--- config.mk ---
export PLATFORM = asap7
export DESIGN_NAME = bus_arbiter
export DESIGN_NICKNAME = d
export VERILOG_FILES = /design/src/rtl/bus_arbiter.sv
export SDC_FILE = /design/constraint.sdc
export NUM_CORES = 1
export LEC_CHECK = 0
export ABC_AREA = 1
export BUFFER_PORTS_ARGS = -buffer_cell BUFx2_ASAP7_75t_R
export CAP_MARGIN = 10
export CORE_AREA = 1 1 9.7 9.9
export CORNER = TC
export DETAILED_ROUTE_END_ITERATION = 6
export DIE_AREA = 0 0 10.7 10.9
export PLACE_DENSITY = 0.88
export REMOVE_ABC_BUFFERS = 1
export SLEW_MARGIN = 20
export SYNTH_ARGS = -nofsm -noshare
export SYNTH_HDL_FRONTEND = slang
export SYNTH_SLANG_ARGS = --single-unit
--- constraint.sdc ---
# times in ps, capacitances in fF
create_clock -name clk -period 505 [get_ports clk]
set_clock_uncertainty 10 [all_clocks]
set_input_delay 75.75 -clock clk [delete_from_list [all_inputs] [get_ports clk]]
set_output_delay 75.75 -clock clk [all_outputs]
set_load 5 [all_outputs]
--- src/rtl/bus_arbiter.sv ---
// Round-robin arbiter letting two bus masters share one slave port.
// Optional grant watchdog enabled with `define BUS_ARB_TIMEOUT_EN.
module bus_arbiter #(
    parameter int XLEN           = 32,
    parameter int SLAVE_WIDTH    = 4,
    parameter int TIMEOUT_CYCLES = 255
) (
    input  logic                        clk,
    input  logic                        rst,
    input  logic                        m0_req,
    input  logic                        m0_wen,
    input  logic [2:0]                  m0_mode,
    input  logic [XLEN-SLAVE_WIDTH-1:0] m0_addr,
    input  logic [SLAVE_WIDTH-1:0]      m0_num,
    input  logic [XLEN-1:0]             m0_dat_o,
    output logic [XLEN-1:0]             m0_dat_i,
    output logic                        m0_ready,
    input  logic                        m1_req,
    input  logic                        m1_wen,
    input  logic [2:0]                  m1_mode,
    input  logic [XLEN-SLAVE_WIDTH-1:0] m1_addr,
    input  logic [SLAVE_WIDTH-1:0]      m1_num,
    input  logic [XLEN-1:0]             m1_dat_o,
    output logic [XLEN-1:0]             m1_dat_i,
    output logic                        m1_ready,
    output logic [1:0]                  gnt,
    output logic                        bus_req,
    output logic                        bus_wen,
    output logic [2:0]                  bus_mode,
    output logic [XLEN-SLAVE_WIDTH-1:0] bus_addr,
    output logic [SLAVE_WIDTH-1:0]      bus_num,
    output logic [XLEN-1:0]             bus_dat_o,
    input  logic [XLEN-1:0]             bus_dat_i,
    input  logic                        bus_ready,
    output logic                        bus_timeout
);

    localparam int AW = XLEN - SLAVE_WIDTH;

    localparam logic [1:0] IDLE   = 2'd0;
    localparam logic [1:0] GRANT0 = 2'd1;
    localparam logic [1:0] GRANT1 = 2'd2;

    logic [1:0] state;
    logic [1:0] state_nxt;
    logic       last_grant;
    logic       last_nxt;
    logic       sel0;
    logic       sel1;
    logic       expire;

    assign sel0 = (state == GRANT0);
    assign sel1 = (state == GRANT1);

`ifdef BUS_ARB_TIMEOUT_EN
    localparam int CW = ($clog2(TIMEOUT_CYCLES + 1) > 8) ?
                        $clog2(TIMEOUT_CYCLES + 1) : 8;

    logic [CW-1:0] wd_cnt;
    logic          to_flag;

    // Slave completion in the expiry cycle wins over the watchdog.
    assign expire = (sel0 | sel1) && !bus_ready &&
                    (wd_cnt == CW'(TIMEOUT_CYCLES));

    always_ff @(posedge clk or negedge rst) begin
        if (!rst) begin
            wd_cnt  <= '0;
            to_flag <= 1'b0;
        end else begin
            if (state == IDLE)
                wd_cnt <= '0;
            else if (!bus_ready)
                wd_cnt <= wd_cnt + 1'b1;
            if (expire)
                to_flag <= 1'b1;
        end
    end

    assign bus_timeout = to_flag;
`else
    logic unused_timeout;

    assign unused_timeout = (TIMEOUT_CYCLES != 0);
    assign expire         = 1'b0;
    assign bus_timeout    = 1'b0;
`endif

    always_comb begin
        state_nxt = state;
        last_nxt  = last_grant;
        case (state)
            IDLE: begin
                // last_grant set means m1 went last, so m0 wins a tie.
                if (m0_req && (!m1_req || last_grant))
                    state_nxt = GRANT0;
                else if (m1_req)
                    state_nxt = GRANT1;
            end
            GRANT0: begin
                if (bus_ready || expire) begin
                    state_nxt = IDLE;
                    last_nxt  = 1'b0;
                end
            end
            GRANT1: begin
                if (bus_ready || expire) begin
                    state_nxt = IDLE;
                    last_nxt  = 1'b1;
                end
            end
            default: state_nxt = IDLE;
        endcase
    end

    always_ff @(posedge clk or negedge rst) begin
        if (!rst) begin
            state      <= IDLE;
            last_grant <= 1'b1;
        end else begin
            state      <= state_nxt;
            last_grant <= last_nxt;
        end
    end

    assign gnt     = {sel1, sel0};
    assign bus_req = sel0 | sel1;

    assign bus_wen   = (sel0 & m0_wen) | (sel1 & m1_wen);
    assign bus_mode  = ({3{sel0}} & m0_mode) | ({3{sel1}} & m1_mode);
    assign bus_addr  = ({AW{sel0}} & m0_addr) | ({AW{sel1}} & m1_addr);
    assign bus_num   = ({SLAVE_WIDTH{sel0}} & m0_num) |
                       ({SLAVE_WIDTH{sel1}} & m1_num);
    assign bus_dat_o = ({XLEN{sel0}} & m0_dat_o) |
                       ({XLEN{sel1}} & m1_dat_o);

    assign m0_ready = sel0 & (bus_ready | expire);
    assign m1_ready = sel1 & (bus_ready | expire);

    assign m0_dat_i = !sel0 ? '0 : (expire ? '1 : bus_dat_i);
    assign m1_dat_i = !sel1 ? '0 : (expire ? '1 : bus_dat_i);

endmodule

==> Yosys cells after proc, flatten, opt, wreduce, memory -nomap -nowiden <==
Index checks and enable logic that the tools add are counted.
{ "classes": {"bitwise": 18, "n_mux": 9, "n_eq_ne": 6, "reduce_logical": 8} }
{ "op_table": {"columns": ["cell", "n"], "rows": [
  ["AND 32 bit", 2],
  ["two-way mux 32 bit", 2],
  ["AND 28 bit", 2],
  ["bitwise OR 32 bit", 1],
  ["bitwise OR 28 bit", 1],
  ["AND 4 bit", 2],
  ["AND 3 bit", 2],
  ["two-way mux 2 bit", 3],
  ["AND 1 bit", 4],
  ["!= test 2 bit (second input constant)", 2],
  ["bitwise OR 4 bit", 1],
  ["one-hot mux 2 bit (2 select lines)", 1],
  ["!= test 3 bit (second input constant)", 1],
  ["bitwise OR 3 bit", 1],
  ["AND reduction 3 bit", 1],
  ["equality test 2 x 1 -> 1 bit (second input constant)", 1],
  ["equality test 2 bit (second input constant)", 1],
  ["logical NOT 2 bit", 1],
  ["two-way mux 1 bit", 2],
  ["!= test 2 x 1 -> 1 bit (second input constant)", 1],
  ["bitwise OR 1 bit", 2],
  ["one-hot mux 1 bit (2 select lines)", 1],
  ["AND reduction 2 bit", 1],
  ["nonzero test 2 bit", 1],
  ["other kinds (4)", 4]
]} }
{ "totals": {"out_inout_bits": 138, "in_bits": 173, "regBits": 3, "word_cells": 43} }

==> Depth between registers and ports, before layout <==
Gate-level depths: netlist of run 1.
{ "logic_depth": {"depth_word": 5, "ltp_mapped": 6, "ltp_nobuf": 4} }

==> Worst setup path before layout of run 1 <==
Ideal clock, no wire load.
{ "synth_path": {"kind": "register to output", "startpoint": "reg state[1]", "endpoint": "out bus_dat_o[12]", "n_path_buf": 2, "setup_slack_ps": 227.2, "arrival_time_ps": 192.1, "stages_incl_launch_ff": 6, "required_ps": 419.2, "path_cell_list": "DFFASRHQNx1 -> INVx3 -> NOR2x2 -> BUFx4f -> BUFx3 -> AO22x2"} }
{ "synth_via": {"elab_chain_cells": 3, "word_cells_on_any_way": 5, "cone_classes": "eq/ne (2); bitwise (3)"} }
{ "synth_rtl": {"columns": ["element", "line_no", "source"], "rows": [
  ["start: declaration", "44", "logic [1:0] state;"],
  ["start signal: assignment", "121", "state <= state_nxt;"],
  ["equality test 2 x 1 -> 1 bit / equality test 2 bit (equally long branches)", "52, 53", null],
  ["AND 32 bit (on tied branches)", "134, 135", null],
  ["bitwise OR 32 bit (*)", "134", "assign bus_dat_o = ({XLEN{sel0}} & m0_dat_o) |"],
  ["end: declaration", "32", "output logic [XLEN-1:0] bus_dat_o,"]
]} }
Every way passes the cells marked *; elsewhere a longest branch is shown, timed or not.

==> Final worst setup path of run 1 <==
{ "layout_path": {"startpoint": "reg state[1]", "endpoint": "out bus_dat_o[5]"} }
Same word-level chain as after synthesis.

==> results of run 1 <==
## layer usage
layer / part of all wire / vias up / global-route usage
M1: - / 1310 / -
M2: 0.27 / 1676 / 0.2127
M3: 0.38 / 463 / 0.2001
M4: 0.22 / 151 / 0.09745
M5: 0.13 / 0 / 0.09306
M6: 0 / 0 / 0
M7: 0 / - / 0
## layout make-up
| cell class | instances | area [um2] |
|---|---|---|
| tap | 64 | 1.866 |
| clock buffer | 4 | 0.2916 |
| fill | 421 | 30.68 |
| tie | 4 | 0.1750 |
| multi-input combinational | 149 | 17.31 |
| timing repair buffer | 312 | 22.85 |
| sequential | 3 | 1.137 |
| inverter | 5 | 0.3499 |
## power groups by stage
stage / clock network [uW] / registers (uW) / logic [uW]
4_1_cts: 11.7 / 16.6 / 592
2_1_floorplan: 0 / 35.2 / 392
3_5_place_dp: 0 / 16.7 / 591
5_1_grt: 12.2 / 16.9 / 609
3_3_place_gp: 0 / 16.7 / 586
6_report: 11.5 / 16.6 / 591
## state kept, by name, summed over array words and instances (netlist names)
| register | cells |
|---|---|
| state | 2 |
| last_grant | 1 |
## final timing paths
path	startpoint	endpoint	slack, ps	cells after the start
worst max-delay path	state[1]$_DFFE_PN0P_	bus_dat_o[5]	50	4
worst min-delay path	rst	state[0]$_DFFE_PN0P_	22	1
worst max register to register	state[1]$_DFFE_PN0P_	last_grant$_DFFE_PN1P_	179	4
worst min register to register	last_grant$_DFFE_PN1P_	last_grant$_DFFE_PN1P_	48	1
max in group asynchronous	rst	last_grant$_DFFE_PN1P_	441	1
min in group clk	last_grant$_DFFE_PN1P_	last_grant$_DFFE_PN1P_	48	1
## placed cells by master, fill, tap and decap left out, drive strengths merged
master,Yosys,layout
TIELO,1,1
AND2,1,1
AND3,66,66
AO22,68,68
OAI21,4,4
NAND2,3,3
AO21,1,1
BUF,31,316
NOR2,3,3
INV,5,5
TIEHI,1,3
XNOR2,1,1
OR3,2,2
DFFASRHQN,3,3
## stage by stage
stage / std cells / power [uW] / util
6_report: 541 / 619.3 / 0.5891
5_1_grt: 541 / 637.6 / 0.5891
4_1_cts: 541 / 620.1 / 0.5891
3_5_place_dp: 537 / 607.5 / 0.5852
3_3_place_gp: 537 / 603.2 / 0.5852
2_1_floorplan: 161 / 427.6 / -
## cells by family (layout without fill, tap and decap cells)
kind of cell              count (synthesis)  count (layout)  synth area share
AOI/OAI and AO/OA                        73              73            0.4888
and+or+nand+nor                          75              75            0.3118
other                                     2               4          0.004084
DFF                                       3               3           0.05310
xor gates and xnor gates                  1               1          0.007488
buffers and inverters                    36             321            0.1348
==> impl_metrics.ini, run 1 <==
[drt]
wl_m2_um = 341
drt-pass1-iter-count = 4
drc = 0
drt_wl_total_mm = 1.264
drtIter0Drc = 124
wl_per_cell_um = 2.336
viasPerCell = 6.654
dr_wl_m4_um = 281
wl_m3_um = 479
postRouteAntennaNets = 0
vias = 3600

[critical_path]
critPathCaptureType = primary output
max_stage_delay_ps = 107
crit_buf_inv = 2
critPathRequiredTime_ps = 419
start_kind = register
worstPathArrival_ps = 369
path_class = register to primary output
crit_family = simple AND/OR/NAND/NOR gates
slowest_stage = NOR2x2
crit_chain = BUFx3, NOR2x2, AO22x2, BUFx2
cp_max_fo = 70

[global_route]
grt_max_degree = 71
grt_use_total = 0.1203
grt_pass1_vias = 3470
gr-total-overflow = 0
grt_pass1_wl_mm = 1.790

[pwr]
powerDensity_nw_per_um2 = 14080
leakage_uw = 0.04166
p_comb_frac = 0.955
power_frac_seq = 0.027
vdd_drop_max_mv = 3.328
internal_power_uw = 241.4
p_sw_uw = 377.8
swShare = 0.6101
clkPwrFrac = 0.019

[logic_synthesis]
synthTopCellsByCount = AO22x2, AND3x1, BUFx2
netlist_instances = 190
seq_area_frac_synth = 0.05310
synth_flop_cell = DFFASRHQNx1
synth-seq-cells = 3
yosysWarningCount = 1
yosysUniqueCellTypes = 20
yosysTopAreaCellShare = 0.4629
yosysTopAreaCell = AO22x2
ys_top_cells_by_area = AO22x2, AND3x1, BUFx2
ys_async_sr_fraction = 1.000
synthesis.area_um2 = 21.42
synth_area_per_cell_um2 = 0.1127
synth_most_common_cell = AO22x2

[floorplan]
die_y_um = 10.90
ios = 311
dieArea_um2 = 116.6
rows = 32
initial_core_util = 0.2869
die_w_um = 10.70
core-area_um2 = 74.65

[clock_network]
cts-htree-levels = 1
clock_latency_ps = 34
cts_buffers = 3
cts_sinks = 3
cts-root-buf = BUFx2
ctsResizeCount = 0
cts_setup_buffers = 0
cts_tree = built
cts_buffer_depth = 2
clk_pin_slew_ps = 10
ctsHoldBuffers = 0

[layout]
drive_above_1_share = 0.8176
antenna_cells = 0
postLayoutCellArea_um2 = 43.97
area_growth_pct = 105.3
final_nets = 651

[worst_hold_path]
hold_path.class = input pin to async pin

[timing]
worst_pin_slew_ps = 220.9
fmax_ghz = 2.197
setup_viol = 0
rsz0062_at_grt = false
finalCritPeriodShare = 0.9014
slew_headroom = 0.3096
hold_violations = 0
setup_ws_ps = 49.78
finalWorstPathRequiredPeriod_ps = 455.2
hold_ws_ps = 22.45
fin_setup_tns_ps = 0
maxSlewViolCount = 0

[placed_design]
hpwl_mm = 1.095
portBuffers = 309
pre_cts_ws_ps = 101.6
gp_congestion = 0.6167
placed_cell_area_um2 = 43.68

[outcome]
status = finished, final reports clean

[flow_run]
max_cap_viol_count = 0
No activity file was read; power rests on OpenSTA's default activity.
==> inputs of run 2 (changes only) <==
--- a/config.mk
+++ b/config.mk
@@ -12,9 +12,9 @@
 export CORNER = TC
 export DETAILED_ROUTE_END_ITERATION = 6
 export DIE_AREA = 0 0 10.7 10.9
+export GPL_TIMING_DRIVEN = 0
 export PLACE_DENSITY = 0.88
 export REMOVE_ABC_BUFFERS = 1
-export SLEW_MARGIN = 20
 export SYNTH_ARGS = -nofsm -noshare
 export SYNTH_HDL_FRONTEND = slang
 export SYNTH_SLANG_ARGS = --single-unit
==> run 2 against run 1 <==
  * Die area did not move
  * Sequential power grew 81%
  * Setup slack worse by 26 ps
  * Non-clock buffer count is the same
  * Combinational power about the same
  * Clock-buffer cell count did not move
  * Wire length grew 1.1%
  * Fmax is 5.3% lower
  * First-iteration DRC count grew 1.6%
  * Final cell count is 0.37% higher
  * Clock power barely moved
  * Critical path depth unchanged
==> impl_metrics.ini, run 2 (same netlist as run 1, synthesis figures left out) <==
[outcome]
status = finished, final reports clean

[placed_design]
hpwl_mm = 1.060
placed_cell_area_um2 = 43.36
pre_cts_ws_ps = -71.70
portBuffers = 309
dp_cells = 534
gp_congestion = 0.6100

[global_route]
gr-total-overflow = 0
grt_pass1_wl_mm = 1.817
grt_use_total = 0.1231
grt_max_degree = 37
grt_pass1_vias = 3575

[clock_network]
cts-root-buf = BUFx2
cts-htree-levels = 1
clk_pin_slew_ps = 10
cts_sinks = 3
cts_buffers = 3
cts_tree = built
clock_latency_ps = 34
cts_buffer_depth = 2
ctsHoldBuffers = 0

[timing]
worst_pin_slew_ps = 223.5
rsz0062_at_grt = false
fin_setup_tns_ps = 0
finalWorstPathRequiredPeriod_ps = 480.8
fmax_ghz = 2.080
setup_ws_ps = 24.19
hold_violations = 0
slew_headroom = 0.3016
finalCritPeriodShare = 0.9521
maxSlewViolCount = 0
setup_viol = 0

[layout]
final_nets = 653
antenna_cells = 0
top_register = state
most-common-layout-cells = BUFx2, AO22x2, AND3x1, NOR2x2, OAI21x1
reg_top3 = state (2), last_grant (1)
postLayoutCellArea_um2 = 44.37
layout_commonest_cell = BUFx2
drive_above_1_share = 0.8184
area_growth_pct = 107.1
largest_reg_flops = 2
postLayoutCoreUtil = 0.5943
fin_cells = 543

[pwr]
p_sw_uw = 385.4
leakage_uw = 0.04203
clkPwrFrac = 0.018
swShare = 0.6105
powerDensity_nw_per_um2 = 14230
internal_power_uw = 245.8
power_frac_seq = 0.048
vdd_drop_max_mv = 2.521
p_comb_frac = 0.934

[critical_path]
cp_max_fo = 36
worstPathArrival_ps = 395
max_stage_delay_ps = 116
regToRegEndpoint = last_grant$_DFFE_PN1P_
path_class = register to primary output
reg2reg_depth = 4
reg2reg_from = state[0]$_DFFE_PN0P_
critPathCaptureType = primary output
critPathRequiredTime_ps = 419
slowest_stage = DFFASRHQNx1
crit_chain = INVx4, NOR2x2, AO22x2, BUFx2
rrSetupSlack_ps = 152
start_kind = register

[drt]
drt_wl_total_mm = 1.278
vias = 3589
wl_per_cell_um = 2.354
postRouteAntennaNets = 0
drc = 0
drt-pass1-iter-count = 4
drtIter0Drc = 126
viasPerCell = 6.610

[flow_run]
max_cap_viol_count = 0

[floorplan]
initial_core_util = 0.2869
ios = 311
dieArea_um2 = 116.6
die_y_um = 10.90
rows = 32
core-area_um2 = 74.65
die_w_um = 10.70

[worst_hold_path]
hold_path.class = input pin to async pin
-- run 2: cell types whose count changed in the layout (fill, tap and decap cells not counted), sizes merged --
cell and delta:
NOR2 +2
-- run 2: worst max-delay path by stage --
stage | slack [ps] | end | cells past startpoint | start
6_report | 24 | bus_dat_o[5] | 4 | state[1]$_DFFE_PN0P_
5_1_grt | 9 | bus_dat_o[5] | 4 | state[1]$_DFFE_PN0P_
4_1_cts | 29 | bus_num[1] | 4 | state[1]$_DFFE_PN0P_
3_5_place_dp | -72 | bus_num[1] | 4 | state[1]$_DFFE_PN0P_
3_3_place_gp | -66 | bus_dat_o[5] | 4 | state[1]$_DFFE_PN0P_
2_1_floorplan | 13 | bus_addr[0] | 3 | state[1]$_DFFE_PN0P_
-- run 2: final cells by class --
type | instances | area (um2)
timing repair buffer | 312 | 22.93
multi-input combinational | 151 | 17.60
inverter | 5 | 0.3645
tap | 64 | 1.866
fill | 401 | 30.28
tie | 4 | 0.1750
clock buffer | 4 | 0.2916
sequential | 3 | 1.137
-- run 2: repair_timing --
item / 4_1_cts / 5_1_grt
hold endpoints to repair: 0 / 0
resized for setup: 3 / 0
setup buffers: 3 / 0
endpoints found under the setup margin: 70 / 0
-- run 2: worst max-delay path, delay by kind of cell (launching register included) --
family,cells,cell delay [ps]
compound gates,1,56
buf+inv,2,101
flops,1,116
simple gates,1,70
-- run 2: metal layers --
layer  GRT usage  wire length, um  vias up  part of all wire
M6             0                0        0                 0
M2        0.2190              360     1699              0.28
M3        0.2047              484      428              0.38
M4       0.09461              264      146              0.21
M1             -                -     1316                 -
M7             0                0        -                 0
M5       0.09873              167        0              0.13
-- run 2: per-stage QoR --
step                      total power (uW)  hold WS, ps
after detailed placement             611.2        49.21
after global routing                 649.7        20.35
final                                631.3        22.21
after floorplan                      427.6        39.08
after CTS                            632.0        22.02
after global placement               606.9        47.59
-- run 2: power groups by stage --
stage / combinational (uW) / sequential [uW] / clock (uW)
6_report: 590 / 30.1 / 11.6
3_5_place_dp: 572 / 39.7 / 0
2_1_floorplan: 392 / 35.2 / 0
5_1_grt: 606 / 31.2 / 12.4
4_1_cts: 590 / 30.3 / 11.6
3_3_place_gp: 568 / 39.3 / 0
==> inputs of run 3 (changes only) <==
--- a/config.mk
+++ b/config.mk
@@ -6,14 +6,14 @@
 export NUM_CORES = 1
 export LEC_CHECK = 0
 export ABC_AREA = 1
-export BUFFER_PORTS_ARGS = -buffer_cell BUFx2_ASAP7_75t_R
 export CAP_MARGIN = 10
-export CORE_AREA = 1 1 9.7 9.9
+export CORE_AREA = 2 2 8.8 9
 export CORNER = TC
 export DETAILED_ROUTE_END_ITERATION = 6
-export DIE_AREA = 0 0 10.7 10.9
+export DIE_AREA = 0 0 10.8 11
+export DONT_BUFFER_PORTS = 1
 export GPL_TIMING_DRIVEN = 0
-export PLACE_DENSITY = 0.88
+export PLACE_DENSITY = 0.7
 export REMOVE_ABC_BUFFERS = 1
 export SYNTH_ARGS = -nofsm -noshare
 export SYNTH_HDL_FRONTEND = slang
==> constraint.sdc (replaced) <==
# times in ps, capacitances in fF
create_clock -name clk -period 490 [get_ports clk]
set_clock_uncertainty 10 [all_clocks]
set_input_delay 73.5 -clock clk [delete_from_list [all_inputs] [get_ports clk]]
set_output_delay 73.5 -clock clk [all_outputs]
set_load 5 [all_outputs]
==> run 3 against run 2 <==
  * Worst hold slack worse by 16 ps
  * Utilization decreased by 12 points
  * First-iteration DRC count increased by 12%
  * Wire length increased by 5.6%
  * Combinational power shrank 22%
  * Sequential cell count unchanged
  * Sequential power up 2%
  * Final cell count is 59% lower
  * Clock-buffer cell count is the same
  * Critical path depth fell by 1
  * Clock power about the same
  * Critical endpoint is now bus_dat_o[17]
  * Largest cell class is now multi-input combinational cells
==> impl_metrics.ini, run 3 (same netlist as run 1, synthesis figures left out) <==
[drt]
viasPerCell = 10.86
postRouteAntennaNets = 0
wl_per_cell_um = 6.104
drtIter0Drc = 141
drt_wl_total_mm = 1.349
drt-pass1-iter-count = 2
dr_wl_m4_um = 371
wl_m3_um = 424
wl_m2_um = 310
vias = 2399
drc = 0

[flow_run]
max_cap_viol_count = 0

[critical_path]
cp_max_fo = 36
cp.depth = 3
worstPathArrival_ps = 379
crit_buf_inv = 1
path_class = register to primary output
max_stage_delay_ps = 146
reg2reg_depth = 4
crit_chain = INVx8, NOR2x2, AO22x2
crit_family = flip-flops
start_kind = register
critPathRequiredTime_ps = 407
slowest_stage = DFFASRHQNx1
critPathCaptureType = primary output

[floorplan]
die_y_um = 11
die_w_um = 10.80
dieArea_um2 = 118.8
rows = 25
core-area_um2 = 45.20
ios = 311
initial_core_util = 0.4739

[layout]
antenna_cells = 0
postLayoutCellArea_um2 = 21.51
top_register = state
layout_commonest_cell = AO22x2
largest_reg_flops = 2
most-common-layout-cells = AO22x2, AND3x1, BUFx2, NOR2x2, OAI21x1
final_nets = 345
reg_top3 = state (2), last_grant (1)
area_growth_pct = 0.4085
drive_above_1_share = 0.4912

[timing]
slew_headroom = 0.3217
maxSlewViolCount = 0
fmax_ghz = 2.161
finalWorstPathRequiredPeriod_ps = 462.8
setup_ws_ps = 27.21
finalCritPeriodShare = 0.9445
rsz0062_at_grt = false
setup_viol = 0
hold_violations = 0
worst_pin_slew_ps = 217.1

[clock_network]
clock_latency_ps = 34
cts_buffers = 3
clk_pin_slew_ps = 9
cts_tree = built
cts_buffer_depth = 2
cts_sinks = 3
cts-htree-levels = 1
cts-root-buf = BUFx2

[global_route]
grt_pass1_wl_mm = 1.711
grt_pass1_vias = 2171
grt_max_degree = 37
gr-total-overflow = 0
grt_use_total = 0.1223

[pwr]
leakage_uw = 0.01666
powerDensity_nw_per_um2 = 23450
vdd_drop_max_mv = 2.963
total_power_uw = 504.3

[outcome]
status = finished, final reports clean

[placed_design]
hpwl_mm = 1.156
gp_congestion = 0.6496
portBuffers = 0
placed_cell_area_um2 = 20.43
pre_cts_ws_ps = -62.80

[worst_hold_path]
hold_path.class = input pin to async pin
==> run 3: changes by cell type in the layout (fill, tap and decap cells not counted) <==
cell   delta
BUFx2   -308
==> run 3: worst paths after layout <==
kind / start / end / slack, ps
hold / removal: rst / state[0]$_DFFE_PN0P_ / 6
setup reg to reg: state[0]$_DFFE_PN0P_ / last_grant$_DFFE_PN1P_ / 144
hold reg to reg: last_grant$_DFFE_PN1P_ / last_grant$_DFFE_PN1P_ / 51
min in group clk: bus_ready / last_grant$_DFFE_PN1P_ / 35
setup / recovery: state[0]$_DFFE_PN0P_ / bus_dat_o[17] / 27
max in group asynchronous: rst / last_grant$_DFFE_PN1P_ / 432
==> run 3: repair_timing <==
| action | 4_1_cts | 5_1_grt |
|---|---|---|
| endpoints found under the hold margin | 1 | 0 |
| setup buffers | 2 | 1 |
| hold buffers | 1 | 0 |
| resized for setup | 3 | 0 |
| cloned | 2 | 0 |
| setup endpoints to repair | 69 | 59 |
==> run 3: final cells by class <==
cell class	instances	area [um2]
Tap cell	50	1.458
Inverter	5	0.3645
Sequential cell	3	1.137
Fill cell	210	23.69
Clock buffer	4	0.2916
Tie cell	4	0.1750
Multi-Input combinational cell	151	17.60
Timing Repair Buffer	4	0.4811
==> run 3: report_power, final <==
| part | leakage, uW | switching [uW] | internal (uW) | total [uW] |
|---|---|---|---|---|
| clock | 0.000273 | 3.56 | 8.11 | 11.7 |
| sequential | 0.000514 | 18.4 | 12.5 | 30.8 |
| combinational | 0.0159 | 341 | 120 | 462 |
| total | 0.0167 | 363 | 141 | 504 |
==> run 3: metrics by stage <==
step	TNS, ps	hold slack [ps]	utilization	cells
floorplan	-12.44	36.83	-	161
CTS	0	5.623	0.4732	220
global route	0	3.642	0.4758	221
detailed placement	-3998	37.30	0.4519	211
finish	0	5.868	0.4758	221
global placement	-3953	37.22	0.4519	211
==> run 3: metal layers <==
metal  vias up  share of wire  GRT usage
M2        1068           0.23     0.1707
M5           6           0.18     0.1237
M4         168           0.28     0.1571
M7           -              0          0
M3         455           0.31     0.1745
M1         700              -          -
M6           2         0.0030   0.003804
